`config.mk`:
```
export PLATFORM = ihp-sg13g2
export DESIGN_NAME = fsm_step_controller
export DESIGN_NICKNAME = d
export VERILOG_FILES = /design/src/rtl/fsm_step_controller.sv
export SDC_FILE = /design/constraint.sdc
export NUM_CORES = 1
export LEC_CHECK = 0
export BUFFER_PORTS_ARGS = -buffer_cell sg13g2_buf_1
export CORE_MARGIN = 35
export CORE_UTILIZATION = 52
export CTS_CLUSTER_DIAMETER = 40
export DETAILED_ROUTE_END_ITERATION = 12
export PLACE_DENSITY_LB_ADDON = 0.12
export SYNTH_ARGS = -nofsm -noshare
export SYNTH_HDL_FRONTEND = slang
export SYNTH_SLANG_ARGS = --single-unit
export TNS_END_PERCENT = 50
```
`constraint.sdc`:
```
create_clock -name hz100 -period 1.4 [get_ports hz100]
set_input_delay 0.21 -clock hz100 [delete_from_list [all_inputs] [get_ports hz100]]
set_output_delay 0.21 -clock hz100 [all_outputs]
set_load 0.01 [all_outputs]
```
`src/rtl/fsm_step_controller.sv`:
```
// State-register sequencer: debounced step/run/load buttons and an auto-run
// timer advance q through the external decoder's next-state network.
module fsm_step_controller #(
    parameter int         DEBOUNCE    = 5,
    parameter int         PERIOD      = 50,
    parameter logic [2:0] RESET_STATE = 3'b110
) (
    input  logic       hz100,
    input  logic       reset,
    input  logic       step_btn,
    input  logic       run_btn,
    input  logic       load_btn,
    input  logic [2:0] load_val,
    input  logic [2:0] next_q_in,
    output logic [2:0] q,
    output logic [1:0] mode,
    output logic       step_pulse,
    output logic [7:0] step_count
);

    localparam int DB_W = (DEBOUNCE > 1) ? $clog2(DEBOUNCE) : 1;
    localparam int TM_W = $clog2(PERIOD);
    localparam logic [TM_W-1:0] TM_LAST = TM_W'(PERIOD - 1);
    localparam int STEP = 0;
    localparam int RUN  = 1;
    localparam int LOAD = 2;

    typedef enum logic [1:0] {
        MANUAL = 2'b00,
        AUTO   = 2'b01,
        HALT   = 2'b10
    } mode_t;

    logic [2:0] btn_raw;
    logic [2:0] btn_rise;   // level rose at the last edge: pulse arrives next cycle
    logic [2:0] btn_pulse;

    assign btn_raw = {load_btn, run_btn, step_btn};

    generate
        for (genvar gi = 0; gi < 3; gi++) begin : g_btn
            logic            sync1_reg;
            logic            sync2_reg;
            logic            level_reg;
            logic            level_d_reg;
            logic            pulse_reg;
            logic [DB_W-1:0] db_cnt_reg;

            always_ff @(posedge hz100) begin
                if (reset) begin
                    sync1_reg   <= 1'b0;
                    sync2_reg   <= 1'b0;
                    level_reg   <= 1'b0;
                    level_d_reg <= 1'b0;
                    pulse_reg   <= 1'b0;
                    db_cnt_reg  <= '0;
                end else begin
                    sync1_reg <= btn_raw[gi];
                    sync2_reg <= sync1_reg;
                    if (sync2_reg == level_reg) begin
                        db_cnt_reg <= '0;
                    end else if (db_cnt_reg == DB_W'(DEBOUNCE - 1)) begin
                        level_reg  <= sync2_reg;
                        db_cnt_reg <= '0;
                    end else begin
                        db_cnt_reg <= db_cnt_reg + 1'b1;
                    end
                    level_d_reg <= level_reg;
                    pulse_reg   <= level_reg & ~level_d_reg;
                end
            end

            assign btn_rise[gi]  = level_reg & ~level_d_reg;
            assign btn_pulse[gi] = pulse_reg;
        end
    endgenerate

    mode_t           mode_reg, mode_next;
    logic [2:0]      q_reg, q_next;
    logic [7:0]      count_reg, count_next;
    logic [TM_W-1:0] timer_reg, timer_next;
    logic            step_pulse_reg, step_pulse_next;
    logic            tick_now;
    logic            write_now;

    // Arbitration outcome "does this cycle write q?" for a given set of requests.
    function automatic logic decides_write(input logic pl, input logic pr, input logic ps,
                                           input mode_t md, input logic tick, input logic moves);
        if (pl)
            return 1'b1;
        if (pr)
            return 1'b0;
        if (ps && md == MANUAL)
            return 1'b1;
        return (md == AUTO) && tick && moves;
    endfunction

    always_ff @(posedge hz100) begin
        if (reset) begin
            mode_reg       <= MANUAL;
            q_reg          <= RESET_STATE;
            count_reg      <= '0;
            timer_reg      <= '0;
            step_pulse_reg <= 1'b0;
        end else begin
            mode_reg       <= mode_next;
            q_reg          <= q_next;
            count_reg      <= count_next;
            timer_reg      <= timer_next;
            step_pulse_reg <= step_pulse_next;
        end
    end

    always_comb begin
        mode_next       = mode_reg;
        q_next          = q_reg;
        count_next      = count_reg;
        timer_next      = '0;
        step_pulse_next = 1'b0;

        tick_now  = (mode_reg == AUTO) && (timer_reg == TM_LAST);
        write_now = decides_write(btn_pulse[LOAD], btn_pulse[RUN], btn_pulse[STEP],
                                  mode_reg, tick_now, next_q_in != q_reg);

        if (btn_pulse[LOAD]) begin
            if (mode_reg == HALT)
                mode_next = MANUAL;
        end else if (btn_pulse[RUN]) begin
            mode_next = (mode_reg == MANUAL) ? AUTO : MANUAL;
        end else if (tick_now && next_q_in == q_reg) begin
            mode_next = HALT;
        end

        if (write_now) begin
            q_next     = btn_pulse[LOAD] ? load_val : next_q_in;
            count_next = count_reg + 8'd1;
        end

        if (mode_reg == AUTO && mode_next == AUTO && !write_now && !tick_now)
            timer_next = timer_reg + 1'b1;

        // step_pulse is registered, so the next cycle's decision is made one edge
        // early. A tick never directly follows a q write (timer restarts), so
        // next_q_in already reflects the q of the tick cycle.
        step_pulse_next = decides_write(btn_rise[LOAD], btn_rise[RUN], btn_rise[STEP],
                                        mode_next, (mode_next == AUTO) && (timer_next == TM_LAST),
                                        next_q_in != q_reg);
    end

    assign q          = q_reg;
    assign mode       = mode_reg;
    assign step_pulse = step_pulse_reg;
    assign step_count = count_reg;

endmodule

```
`ihp-sg13g2_excerpts/config.mk`:
```
# From ihp-sg13g2/config.mk (excerpt)
# A value set with ?= is a default, which the design's own settings replace.
export DONT_USE_CELLS += \
sg13g2_lgcp_1 \
sg13g2_sighold \
sg13g2_slgcp_1 \
sg13g2_dfrbp_2
export IO_PLACER_V ?= Metal2
export IO_PLACER_H ?= Metal3
export MIN_ROUTING_LAYER    ?= Metal2
export MAX_ROUTING_LAYER    ?= Metal5
```
`ihp-sg13g2_excerpts/tech.lef`:
```
# From ihp-sg13g2/lef/sg13g2_tech.lef (excerpt)
LAYER Metal2
  TYPE ROUTING ;
  DIRECTION VERTICAL ;
  PITCH 0.48 ;
  WIDTH 0.20 ;
END Metal2
LAYER Metal3
  TYPE ROUTING ;
  DIRECTION HORIZONTAL ;
  PITCH 0.42 ;
  WIDTH 0.20 ;
END Metal3
LAYER Metal4
  TYPE ROUTING ;
  DIRECTION VERTICAL ;
  PITCH 0.48 ;
  WIDTH 0.20 ;
END Metal4
LAYER Metal5
  TYPE ROUTING ;
  DIRECTION HORIZONTAL ;
  PITCH 0.42 ;
  WIDTH 0.20 ;
END Metal5
# From ihp-sg13g2/lef/sg13g2_stdcell.lef (excerpt)
SITE CoreSite
  CLASS CORE ;
  SIZE 0.48 BY 3.78 ;
END CoreSite
```
`ihp-sg13g2_excerpts/setRC.tcl`:
```
# From ihp-sg13g2/setRC.tcl (excerpt)
# kohm/um and pF/um, for estimates until the routed wires are extracted.
set_layer_rc -layer Metal2 -resistance 2.53519E-03 -capacitance 1.69121E-04
set_layer_rc -layer Metal3 -resistance 1.54329E-03 -capacitance 1.82832E-04
set_layer_rc -layer Metal4 -resistance 6.31424E-04 -capacitance 1.66454E-04
set_layer_rc -layer Metal5 -resistance 6.84051E-04 -capacitance 8.57431E-05
set_wire_rc -signal -resistance 2.07259E-03 -capacitance 1.73072E-04
set_wire_rc -clock -resistance 2.48603E-03 -capacitance 1.44812E-04
```
`ihp-sg13g2_excerpts/cells.lib`:
```
/* Excerpt of the cell library that the flow read, with its values unchanged. Cells: for some kinds
   of gate, the type with the most instances after synthesis. It also covers part of the worst setup
   path after synthesis. Some of that path's arcs have their delay table, with only the index points
   near the path's slews and loads. Where several tables fit an arc's edges, the slowest sets its
   delay; tables that set no delay on this path are left out. The other tables are samples, cut to
   their first index points. Other cells, attributes and tables are omitted. */
/* ihp-sg13g2/lib/sg13g2_stdcell_typ_1p20V_25C.lib */
library (sg13g2_stdcell_typ_1p20V_25C) {
  delay_model : table_lookup;
  capacitive_load_unit (1,pf);
  leakage_power_unit : "1pW";
  time_unit : "1ns";
  voltage_unit : "1V";
  nom_temperature : 25;
  nom_voltage : 1.2;
  operating_conditions (sg13g2_stdcell_typ_1p20V_25C) {
    process : 1;
    temperature : 25;
    voltage : 1.2;
  }
  power_lut_template (POWER_7x7ds1) {
    variable_1 : input_transition_time;
    variable_2 : total_output_net_capacitance;
  }
  lu_table_template (TIMING_DELAY_7x7ds1) {
    variable_1 : input_net_transition;
    variable_2 : total_output_net_capacitance;
  }
  power_lut_template (passive_POWER_7x1ds1) {
    variable_1 : input_transition_time;
  }
  cell (sg13g2_a21oi_1) {
    area : 9.072;
    cell_leakage_power : 114.477;
    pin (Y) {
      direction : "output";
      function : "!((A1*A2)+B1)";
      max_capacitance : 0.3;
    }
    pin (A1) {
      direction : "input";
      capacitance : 0.00301392;
      rise_capacitance : 0.00298592;
      fall_capacitance : 0.00304192;
    }
    pin (A2) {
      direction : "input";
      capacitance : 0.00304949;
      rise_capacitance : 0.00309582;
      fall_capacitance : 0.00300316;
    }
    pin (B1) {
      direction : "input";
      capacitance : 0.00287829;
      rise_capacitance : 0.0029488;
      fall_capacitance : 0.00280779;
    }
  }
  cell (sg13g2_and2_1) {
    area : 9.072;
    pin (X) {
      direction : "output";
      function : "(A*B)";
      max_capacitance : 0.3;
      timing () {
        related_pin : "B";
        timing_sense : positive_unate;
        timing_type : combinational;
        cell_rise (TIMING_DELAY_7x7ds1) {
          index_1 ("0.0966, 0.174");
          index_2 ("0.001, 0.0234");
          values ( \
            "0.101782, 0.171414", \
            "0.12286, 0.19369" \
          );
        }
      }
    }
    pin (A) {
      direction : "input";
      capacitance : 0.00254256;
      rise_capacitance : 0.00254437;
      fall_capacitance : 0.00254074;
    }
    pin (B) {
      direction : "input";
      capacitance : 0.00253612;
      rise_capacitance : 0.0025895;
      fall_capacitance : 0.00248274;
    }
  }
  cell (sg13g2_buf_4) {
    area : 14.5152;
    pin (X) {
      direction : "output";
      function : "A";
      max_capacitance : 1.2;
      timing () {
        related_pin : "A";
        timing_sense : positive_unate;
        timing_type : combinational;
        cell_fall (TIMING_DELAY_7x7ds1) {
          index_1 ("0.0186, 0.0966");
          index_2 ("0.001, 0.0936, 0.156");
          values ( \
            "0.0624446, 0.126646, 0.162059", \
            "0.0998451, 0.165055, 0.200625" \
          );
        }
      }
    }
    pin (A) {
      direction : "input";
      capacitance : 0.00370215;
      rise_capacitance : 0.0038592;
      fall_capacitance : 0.00354511;
    }
  }
  cell (sg13g2_dfrbpq_1) {
    area : 48.9888;
    cell_leakage_power : 510.516;
    pin (Q) {
      direction : "output";
      function : "IQ";
      max_capacitance : 0.3;
      timing () {
        related_pin : "CLK";
        timing_sense : non_unate;
        timing_type : rising_edge;
        cell_fall (TIMING_DELAY_7x7ds1) {
          index_1 ("0.0186, 0.0966");
          index_2 ("0.001, 0.0234, 0.039, 0.0648");
          values ( \
            "0.154285, 0.209118, 0.243731, 0.300859", \
            "0.191894, 0.246853, 0.281603, 0.338701" \
          );
        }
      }
    }
    pin (CLK) {
      direction : "input";
      capacitance : 0.00276968;
      rise_capacitance : 0.00296935;
      fall_capacitance : 0.00253673;
      internal_power () {
        rise_power (passive_POWER_7x1ds1) {
          index_1 ("0.0186, 0.0966, 0.174");
          values ( \
            "0.0110468, 0.0106605, 0.0106869" \
          );
        }
      }
    }
    pin (D) {
      direction : "input";
      capacitance : 0.00141962;
      rise_capacitance : 0.00140953;
      fall_capacitance : 0.00142972;
    }
    pin (RESET_B) {
      direction : "input";
      capacitance : 0.00508666;
      rise_capacitance : 0.00509659;
      fall_capacitance : 0.00507838;
    }
    ff (IQ,IQN) {
      clear : "RESET_B'";
      clocked_on : "CLK";
      next_state : "D";
    }
  }
  cell (sg13g2_mux2_1) {
    area : 18.144;
    pin (X) {
      direction : "output";
      function : "(!S*A0)+(S*A1)";
      max_capacitance : 0.3;
      timing () {
        related_pin : "S";
        timing_sense : negative_unate;
        timing_type : combinational;
        when : "(A0 * !A1)";
        cell_fall (TIMING_DELAY_7x7ds1) {
          index_1 ("0.0186, 0.0966");
          index_2 ("0.001, 0.0234");
          values ( \
            "0.138607, 0.204684", \
            "0.171992, 0.237997" \
          );
        }
      }
    }
    pin (A0) {
      direction : "input";
      capacitance : 0.00278055;
      rise_capacitance : 0.00282301;
      fall_capacitance : 0.00273808;
    }
    pin (A1) {
      direction : "input";
      capacitance : 0.00288461;
      rise_capacitance : 0.0029269;
      fall_capacitance : 0.00284232;
    }
    pin (S) {
      direction : "input";
      capacitance : 0.00505031;
      rise_capacitance : 0.00509659;
      fall_capacitance : 0.00500403;
    }
  }
  cell (sg13g2_nand2_1) {
    area : 7.2576;
    cell_leakage_power : 81.2456;
    pin (Y) {
      direction : "output";
      function : "!(A*B)";
      max_capacitance : 0.3;
    }
    pin (A) {
      direction : "input";
      capacitance : 0.00288593;
      rise_capacitance : 0.00292764;
      fall_capacitance : 0.00284422;
    }
    pin (B) {
      direction : "input";
      capacitance : 0.00297812;
      rise_capacitance : 0.00309603;
      fall_capacitance : 0.0028602;
    }
  }
  cell (sg13g2_nand3_1) {
    area : 9.072;
    pin (Y) {
      direction : "output";
      function : "!(A*B*C)";
      max_capacitance : 0.3;
      timing () {
        related_pin : "C";
        timing_sense : negative_unate;
        timing_type : combinational;
        cell_fall (TIMING_DELAY_7x7ds1) {
          index_1 ("0.0186, 0.0966, 0.174");
          index_2 ("0.001, 0.0234, 0.039");
          values ( \
            "0.0571511, 0.192513, 0.285443", \
            "0.0828929, 0.223763, 0.317191", \
            "0.099889, 0.250183, 0.344842" \
          );
        }
      }
    }
    pin (A) {
      direction : "input";
      capacitance : 0.00287977;
      rise_capacitance : 0.00291574;
      fall_capacitance : 0.0028438;
    }
    pin (B) {
      direction : "input";
      capacitance : 0.00300949;
      rise_capacitance : 0.00311491;
      fall_capacitance : 0.00290407;
    }
    pin (C) {
      direction : "input";
      capacitance : 0.00297917;
      rise_capacitance : 0.00310025;
      fall_capacitance : 0.00285809;
    }
  }
  cell (sg13g2_nor2_2) {
    area : 10.8864;
    pin (Y) {
      direction : "output";
      function : "!(A+B)";
      max_capacitance : 0.3;
      timing () {
        related_pin : "A";
        timing_sense : negative_unate;
        timing_type : combinational;
        cell_rise (TIMING_DELAY_7x7ds1) {
          index_1 ("0.0966, 0.174");
          index_2 ("0.001, 0.0234, 0.039");
          values ( \
            "0.0627281, 0.136898, 0.183051", \
            "0.0745904, 0.16073, 0.209575" \
          );
        }
      }
    }
    pin (A) {
      direction : "input";
      capacitance : 0.00580332;
      rise_capacitance : 0.0057576;
      fall_capacitance : 0.00584904;
    }
    pin (B) {
      direction : "input";
      capacitance : 0.00560432;
      rise_capacitance : 0.00575112;
      fall_capacitance : 0.00545751;
    }
  }
  cell (sg13g2_nor2b_1) {
    area : 9.072;
    cell_leakage_power : 130.258;
    pin (Y) {
      direction : "output";
      function : "!(A+!B_N)";
      max_capacitance : 0.3;
      internal_power () {
        related_pin : "B_N";
        rise_power (POWER_7x7ds1) {
          index_1 ("0.0186, 0.0966");
          index_2 ("0.001, 0.0234");
          values ( \
            "0.00436584, 0.0045332", \
            "0.00426615, 0.00448037" \
          );
        }
      }
    }
    pin (A) {
      direction : "input";
      capacitance : 0.00292348;
      rise_capacitance : 0.00299738;
      fall_capacitance : 0.00284958;
    }
    pin (B_N) {
      direction : "input";
      capacitance : 0.00226593;
      rise_capacitance : 0.00229613;
      fall_capacitance : 0.00223574;
    }
  }
}
```
* Word level (Yosys, flattened, before mapping)
Cells that the tools add are included.
Operators by class: $add $sub $neg 5, equality and inequality tests 13, muxes and demuxes 31, bitwise operators 9, reduce and logical (&&, ||, !) cells 22
Operator list (count):
- 2-to-1 mux 1 bit | 25
- == test 6 bit (second input constant) | 2
- logical AND 1 bit | 12
- adder 3 x 1 -> 3 bit (second input constant) | 3
- == test 3 bit (second input constant) | 3
- OR reduction 3 bit | 3
- adder 8 x 1 -> 8 bit (second input constant) | 1
- 2-to-1 mux 2 bit | 4
- adder 6 x 1 -> 6 bit (second input constant) | 1
- 2-to-1 mux 6 bit | 1
- inverter 1 bit | 6
- AND reduction 2 bit | 3
- == test 2 x 1 -> 1 bit (second input constant) | 2
- zero test 2 bit | 2
- AND 1 bit | 3
- == test 1 bit | 3
- == test 3 bit | 1
- 2-to-1 mux 3 bit | 1
- inequality test 3 bit | 1
- == test 2 bit (second input constant) | 1
- zero test 1 bit | 2
Storage, ports and cells: register bits after elaboration 44, input port bits 11, output and inout port bits 14, logic and storage cells 103

* Logic depth before layout (Yosys ltp)
depth after elaboration 19, mapped depth 6, gate-level depth less buffers 5

* Least setup slack after synthesis
Ideal clock, no wire load.
path kind register -> register, from reg mode_reg[1], in the netlist mode[1], to reg count_reg[7], in the netlist step_count[7], setup time 122 ps, arrival 901 ps, required time 1278 ps, path slack 377 ps, cell stages (with the launch flop) 7, buffers on the path 1, period minus slack after synthesis 1023 ps, cell sequence dfrbpq_1 > nor2_2 > and2_1 > nand3_1 > buf_4 > a21oi_1 > mux2_1
On the way: longest elaborated chain between the ends 8, elaborated cells between the ends (all ways) 13, classes of those cells eq/ne (1); mux (7); reduce/logical (5)
Ends and longest elaborated chain:
- start: declaration | line 78 | mode_t mode_reg, mode_next;
- start signal: assignment | line 106 | mode_reg <= mode_next;
- zero test 2 bit | line 93 | if (ps && md == MANUAL)
- logical AND 1 bit | line 93
- 2-to-1 mux 1 bit (2 in series) | line 93
- 2-to-1 mux 1 bit | line 91 | if (pr)
- 2-to-1 mux 1 bit (*) | line 95 | return (md == AUTO) && tick && moves;
- 2-to-1 mux 1 bit (*) | line 93
- 2-to-1 mux 1 bit (*) | line 91
- end signal: assignment | line 108 | count_reg <= count_next;
- end: declaration | line 80 | logic [7:0] count_reg, count_next;
Mark *: on every way between the ends. The rest lies on a longest branch, timed or not. The select of a mux whose other input is x is not followed. A chain may end at the register's enable or synchronous reset.

* Worst setup path in the final report
from reg timer_reg[2], to reg count_reg[7], in the netlist step_count[7]
On the way: longest elaborated chain between the ends 7
Ends and longest elaborated chain:
- start: declaration | line 81 | logic [TM_W-1:0] timer_reg, timer_next;
- start signal: assignment | line 109 | timer_reg <= timer_next;
- == test 6 bit | line 121 | tick_now = (mode_reg == AUTO) && (timer_reg == TM_LAST);
- logical AND 1 bit | line 121
- logical AND 1 bit (2 in series) | line 95
- 2-to-1 mux 1 bit | line 95
- 2-to-1 mux 1 bit | line 93
- 2-to-1 mux 1 bit | line 91
No other way between the ends.

* The excerpt's cells in the synthesized netlist
Instances and area:
- dfrbpq_1 | count 44, area of all instances 2155.5 um2
- nor2b_1 | count 28, area of all instances 254.0 um2
- a21oi_1 | count 16, area of all instances 145.2 um2
- nand2_1 | count 11, area of all instances 79.8 um2
- nand3_1 | count 9, area of all instances 81.6 um2
- mux2_1 | count 7, area of all instances 127.0 um2
- and2_1 | count 5, area of all instances 45.4 um2
- buf_4 | count 3, area of all instances 43.5 um2
- nor2_2 | count 1, area of all instances 10.9 um2
- types not in the excerpt (20) | count 93, area of all instances 938.0 um2
- all cells | count 217, area of all instances 3881.0 um2

* Worst setup path after synthesis, arc by arc
Ideal clock, no wire load.
Launch: path kind register -> register, clock arrival at the launching flip-flop 0.0000 ns
Arcs:
- dfrbpq_1 | arc CLK -> Q, edges rise -> fall, input transition 0.0000 ns, fanout 7, load 0.0301 pF, arc delay 0.2150 ns
- nor2_2 | arc A -> Y, edges fall -> rise, input transition 0.0986 ns, fanout 6, load 0.0208 pF, arc delay 0.1289 ns
- and2_1 | arc B -> X, edges rise -> rise, input transition 0.1077 ns, fanout 2, load 0.0057 pF, arc delay 0.1194 ns
- nand3_1 | arc C -> Y, edges rise -> fall, input transition 0.0402 ns, fanout 1, load 0.0036 pF, arc delay 0.0798 ns
- buf_4 | arc A -> X, edges fall -> fall, input transition 0.0608 ns, fanout 10, load 0.0329 pF, arc delay 0.1050 ns
- a21oi_1 | arc A2 -> Y, edges fall -> rise, input transition 0.0407 ns, fanout 1, load 0.0051 pF, arc delay 0.0872 ns
- mux2_1 | arc S -> X, edges rise -> fall, input transition 0.0788 ns, fanout 1, load 0.0014 pF, arc delay 0.1656 ns
At the end point: arrival 0.9010 ns, required time 1.2783 ns, path slack 0.3773 ns

==> impl_metrics.py <==
metrics = {
    "layout": {
        "final.fill_count": 371,
        "largest_reg_flops": 9,
        "drive_gt1_share_pct": 4.305,
        "areaGrowthSynthToFinish_pct": 16.41,
        "fin_util_pct": 63.23,
        "instances_no_fill": 302,
        "antenna-diode-count": 0,
        "final_nets": 311,
        "fin_area_sq_mm": 0.004518,
    },
    "detailed_routing": {
        "metal4_length_microns": 184,
        "drtIter0Drc": 55,
        "avgViaCountPerCell": 5.225,
        "wirelength_microns": 5791,
        "wl_metal3_microns": 2547,
        "firstDrtPassIters": 4,
        "post_drt_wl_per_cell_microns": 19.18,
        "drtAntennaViolNets": 0,
        "route.detailed.drc": 0,
        "vias": 1578,
        "routed.top_layer": "Metal4",
        "wl_metal2_microns": 3059,
    },
    "timing": {
        "fin_ws_ns": 0.1398,
        "worst_pin_slew_ns": 0.2657,
        "slew_headroom_pct": 89.40,
        "holdWs_ns": 0.1259,
        "rsz0062_at_grt": "no",
        "fmax_mhz": 793.5,
        "drv_fanout": 0,
        "slew_viol_final": 0,
        "setup_tns_ns": 0,
        "skew_ns": 0.006270,
        "setup-violations-final": 0,
        "finalHoldViolations": 0,
        "period_share_pct": 90.02,
        "period_minus_slack_ns": 1.260,
    },
    "global_routing": {
        "antenna_found_initial": 0,
        "grt_first_pass_wirelength_microns": 9504,
        "grt_pass1_vias": 1631,
        "grt_max_degree": 9,
        "grt-ovfl-total": 0,
        "grtUsageTotal_pct": 3.387,
    },
    "logic_synthesis": {
        "synth_top_cells_by_area": "dfrbpq_1 56%, nor2b_1 6.5%, nor3_1 4.0%, a21oi_1 3.7%, xnor2_1 3.7%",
        "yosys.area.top_type_share_pct": 55.54,
        "yosysMostFrequentCell": "dfrbpq_1",
        "ys_ff_latch": 44,
        "syn_avg_cell_area_sq_um": 17.88,
        "post-synth-top-area-cell": "dfrbpq_1",
        "ys_warn_count": 1,
        "ys_top_cells_by_count": "44 x dfrbpq_1, 28 x nor2b_1, 19 x nor2_1",
        "netlist-cell-type-count": 29,
        "synth_cells": 217,
        "ys.flop_type": "dfrbpq_1",
        "syn_area_sq_mm": 0.003881,
        "ys_seq_area_share_pct": 55.54,
    },
    "hold_path": {
        "hp-class": "primary input to flip-flop",
    },
    "power_and_ir_drop": {
        "p_leak_nw": 180.7,
        "vdd_drop_max_v": 0.003806,
        "power.density_mw_per_mm2": 503.6,
        "power.total_mw": 2.275,
    },
    "floorplanning": {
        "design.core.area_sq_mm": 0.007145,
        "die_width_microns": 156.4,
        "n_tap_cell": 0,
        "num_io_pins": 25,
        "start_util_pct": 54.32,
        "die_area_sq_mm": 0.02446,
        "rows": 22,
        "die_y_microns": 156.4,
    },
    "critical_path": {
        "critPathMaxFanout": 8,
        "worst-setup-path-type": "flip-flop to flip-flop",
        "end_kind": "flip-flop",
        "required_ns": 1.51,
        "setup.worst_path.start_class": "flip-flop",
        "worstPathArrival_ns": 1.37,
    },
    "cts": {
        "h-tree-depth": 3,
        "insertion_delay_ns": 0.23,
        "cts-root-buf": "buf_4",
        "cts.sinks": 44,
        "cts_tree": "built",
        "cts_buffers": 9,
        "postCtsSetupRepairBufs": 0,
        "hold_buffers": 0,
        "clock_path_buffers": 2,
        "ctsResizeCount": 0,
        "clk_pin_slew_ns": 0.04,
    },
    "place": {
        "dpl_cell_area_sq_mm": 0.004365,
        "place.detailed.hpwl_microns": 4528,
        "io_buffers": 24,
        "place_congestion": 0.4944,
        "place_ws_ns": 0.1550,
        "placed_cells_incl_taps": 289,
    },
    "outcome": {
        "status": "finished, final reports clean",
    },
    "flow_run": {
        "maxCapViolCount": 0,
    },
}
==> area by class of cell <==
type	instances	area (sq um)	share of cell area, %
Sequential cell	44	2156	47.71
Multi-Input combinational cell	156	1580	34.98
Tie cell	44	319.3	7.068
Timing Repair Buffer	36	261.3	5.783
Clock buffer	9	130.6	2.892
Inverter	9	48.99	1.084
Clock inverter	4	21.77	0.4819
==> worst max-delay path, cell delays in order, from the launching register on <==
cell	delay (ns)
dfrbpq_1	0.21
nor2_1	0.12
and4_1	0.21
nand3_1	0.13
buf_1	0.19
a21oi_1	0.13
mux2_1	0.17
==> routing by layer <==
| metal | track usage, % | up-vias |
|---|---|---|
| Metal5 | 0 | - |
| Metal3 | 5.194 | 31 |
| Metal4 | 0 | 0 |
| Metal1 | - | 898 |
| Metal2 | 8.733 | 649 |
==> cell usage in the layout, fill, tap and decap left out <==
cell type / count
nand3b_1: 3
nor2b_1: 28
xor2_1: 4
a21oi_1: 16
o21ai_1: 6
nor2_2: 1
nand2b_1: 1
nor2b_2: 1
nand4_1: 4
xnor2_1: 10
buf_4: 9
inv_1: 13
mux2_1: 7
nor2_1: 19
a21oi_2: 2
nand2_1: 11
dfrbpq_1: 44
and3_1: 2
or2_1: 1
and2_1: 5
and4_1: 1
nor3_1: 17
nor4_1: 2
tiehi: 44
nand3_1: 9
a21o_1: 2
buf_1: 36
a221oi_1: 4
==> logic make-up (layout without fill, tap and decap cells) <==
| family | count (synthesis) | after routing | share of synthesized area (%) |
|---|---|---|---|
| flip-flops | 44 | 44 | 55.54 |
| XOR/XNOR | 14 | 14 | 5.236 |
| AND/OR/NAND/NOR | 105 | 105 | 24.17 |
| buffers and inverters | 16 | 58 | 3.553 |
| other | 1 | 44 | 0.1870 |
| multiplexers | 7 | 7 | 3.273 |
| AO/OA/AOI/OAI | 30 | 30 | 8.041 |
==> where the power goes <==
group          total, mW  internal [mW]  switching [mW]
combinational     0.0538         0.0188          0.0350
clock              0.519          0.245           0.275
sequential          1.70           1.70         0.00363
==> final timing paths <==
kind / slack (ns) / cells past startpoint / endpoint / from
worst max register to register: 0.14 / 6 / step_count[7] / timer_reg[2]
worst min register to register: 0.24 / 1 / g_btn[1].pulse_reg / g_btn[1].level_d_reg
worst max-delay path: 0.14 / 6 / step_count[7] / timer_reg[2]
worst min-delay path: 0.13 / 2 / g_btn[1].sync1_reg / run_btn
(Power assumes the default switching activity.)
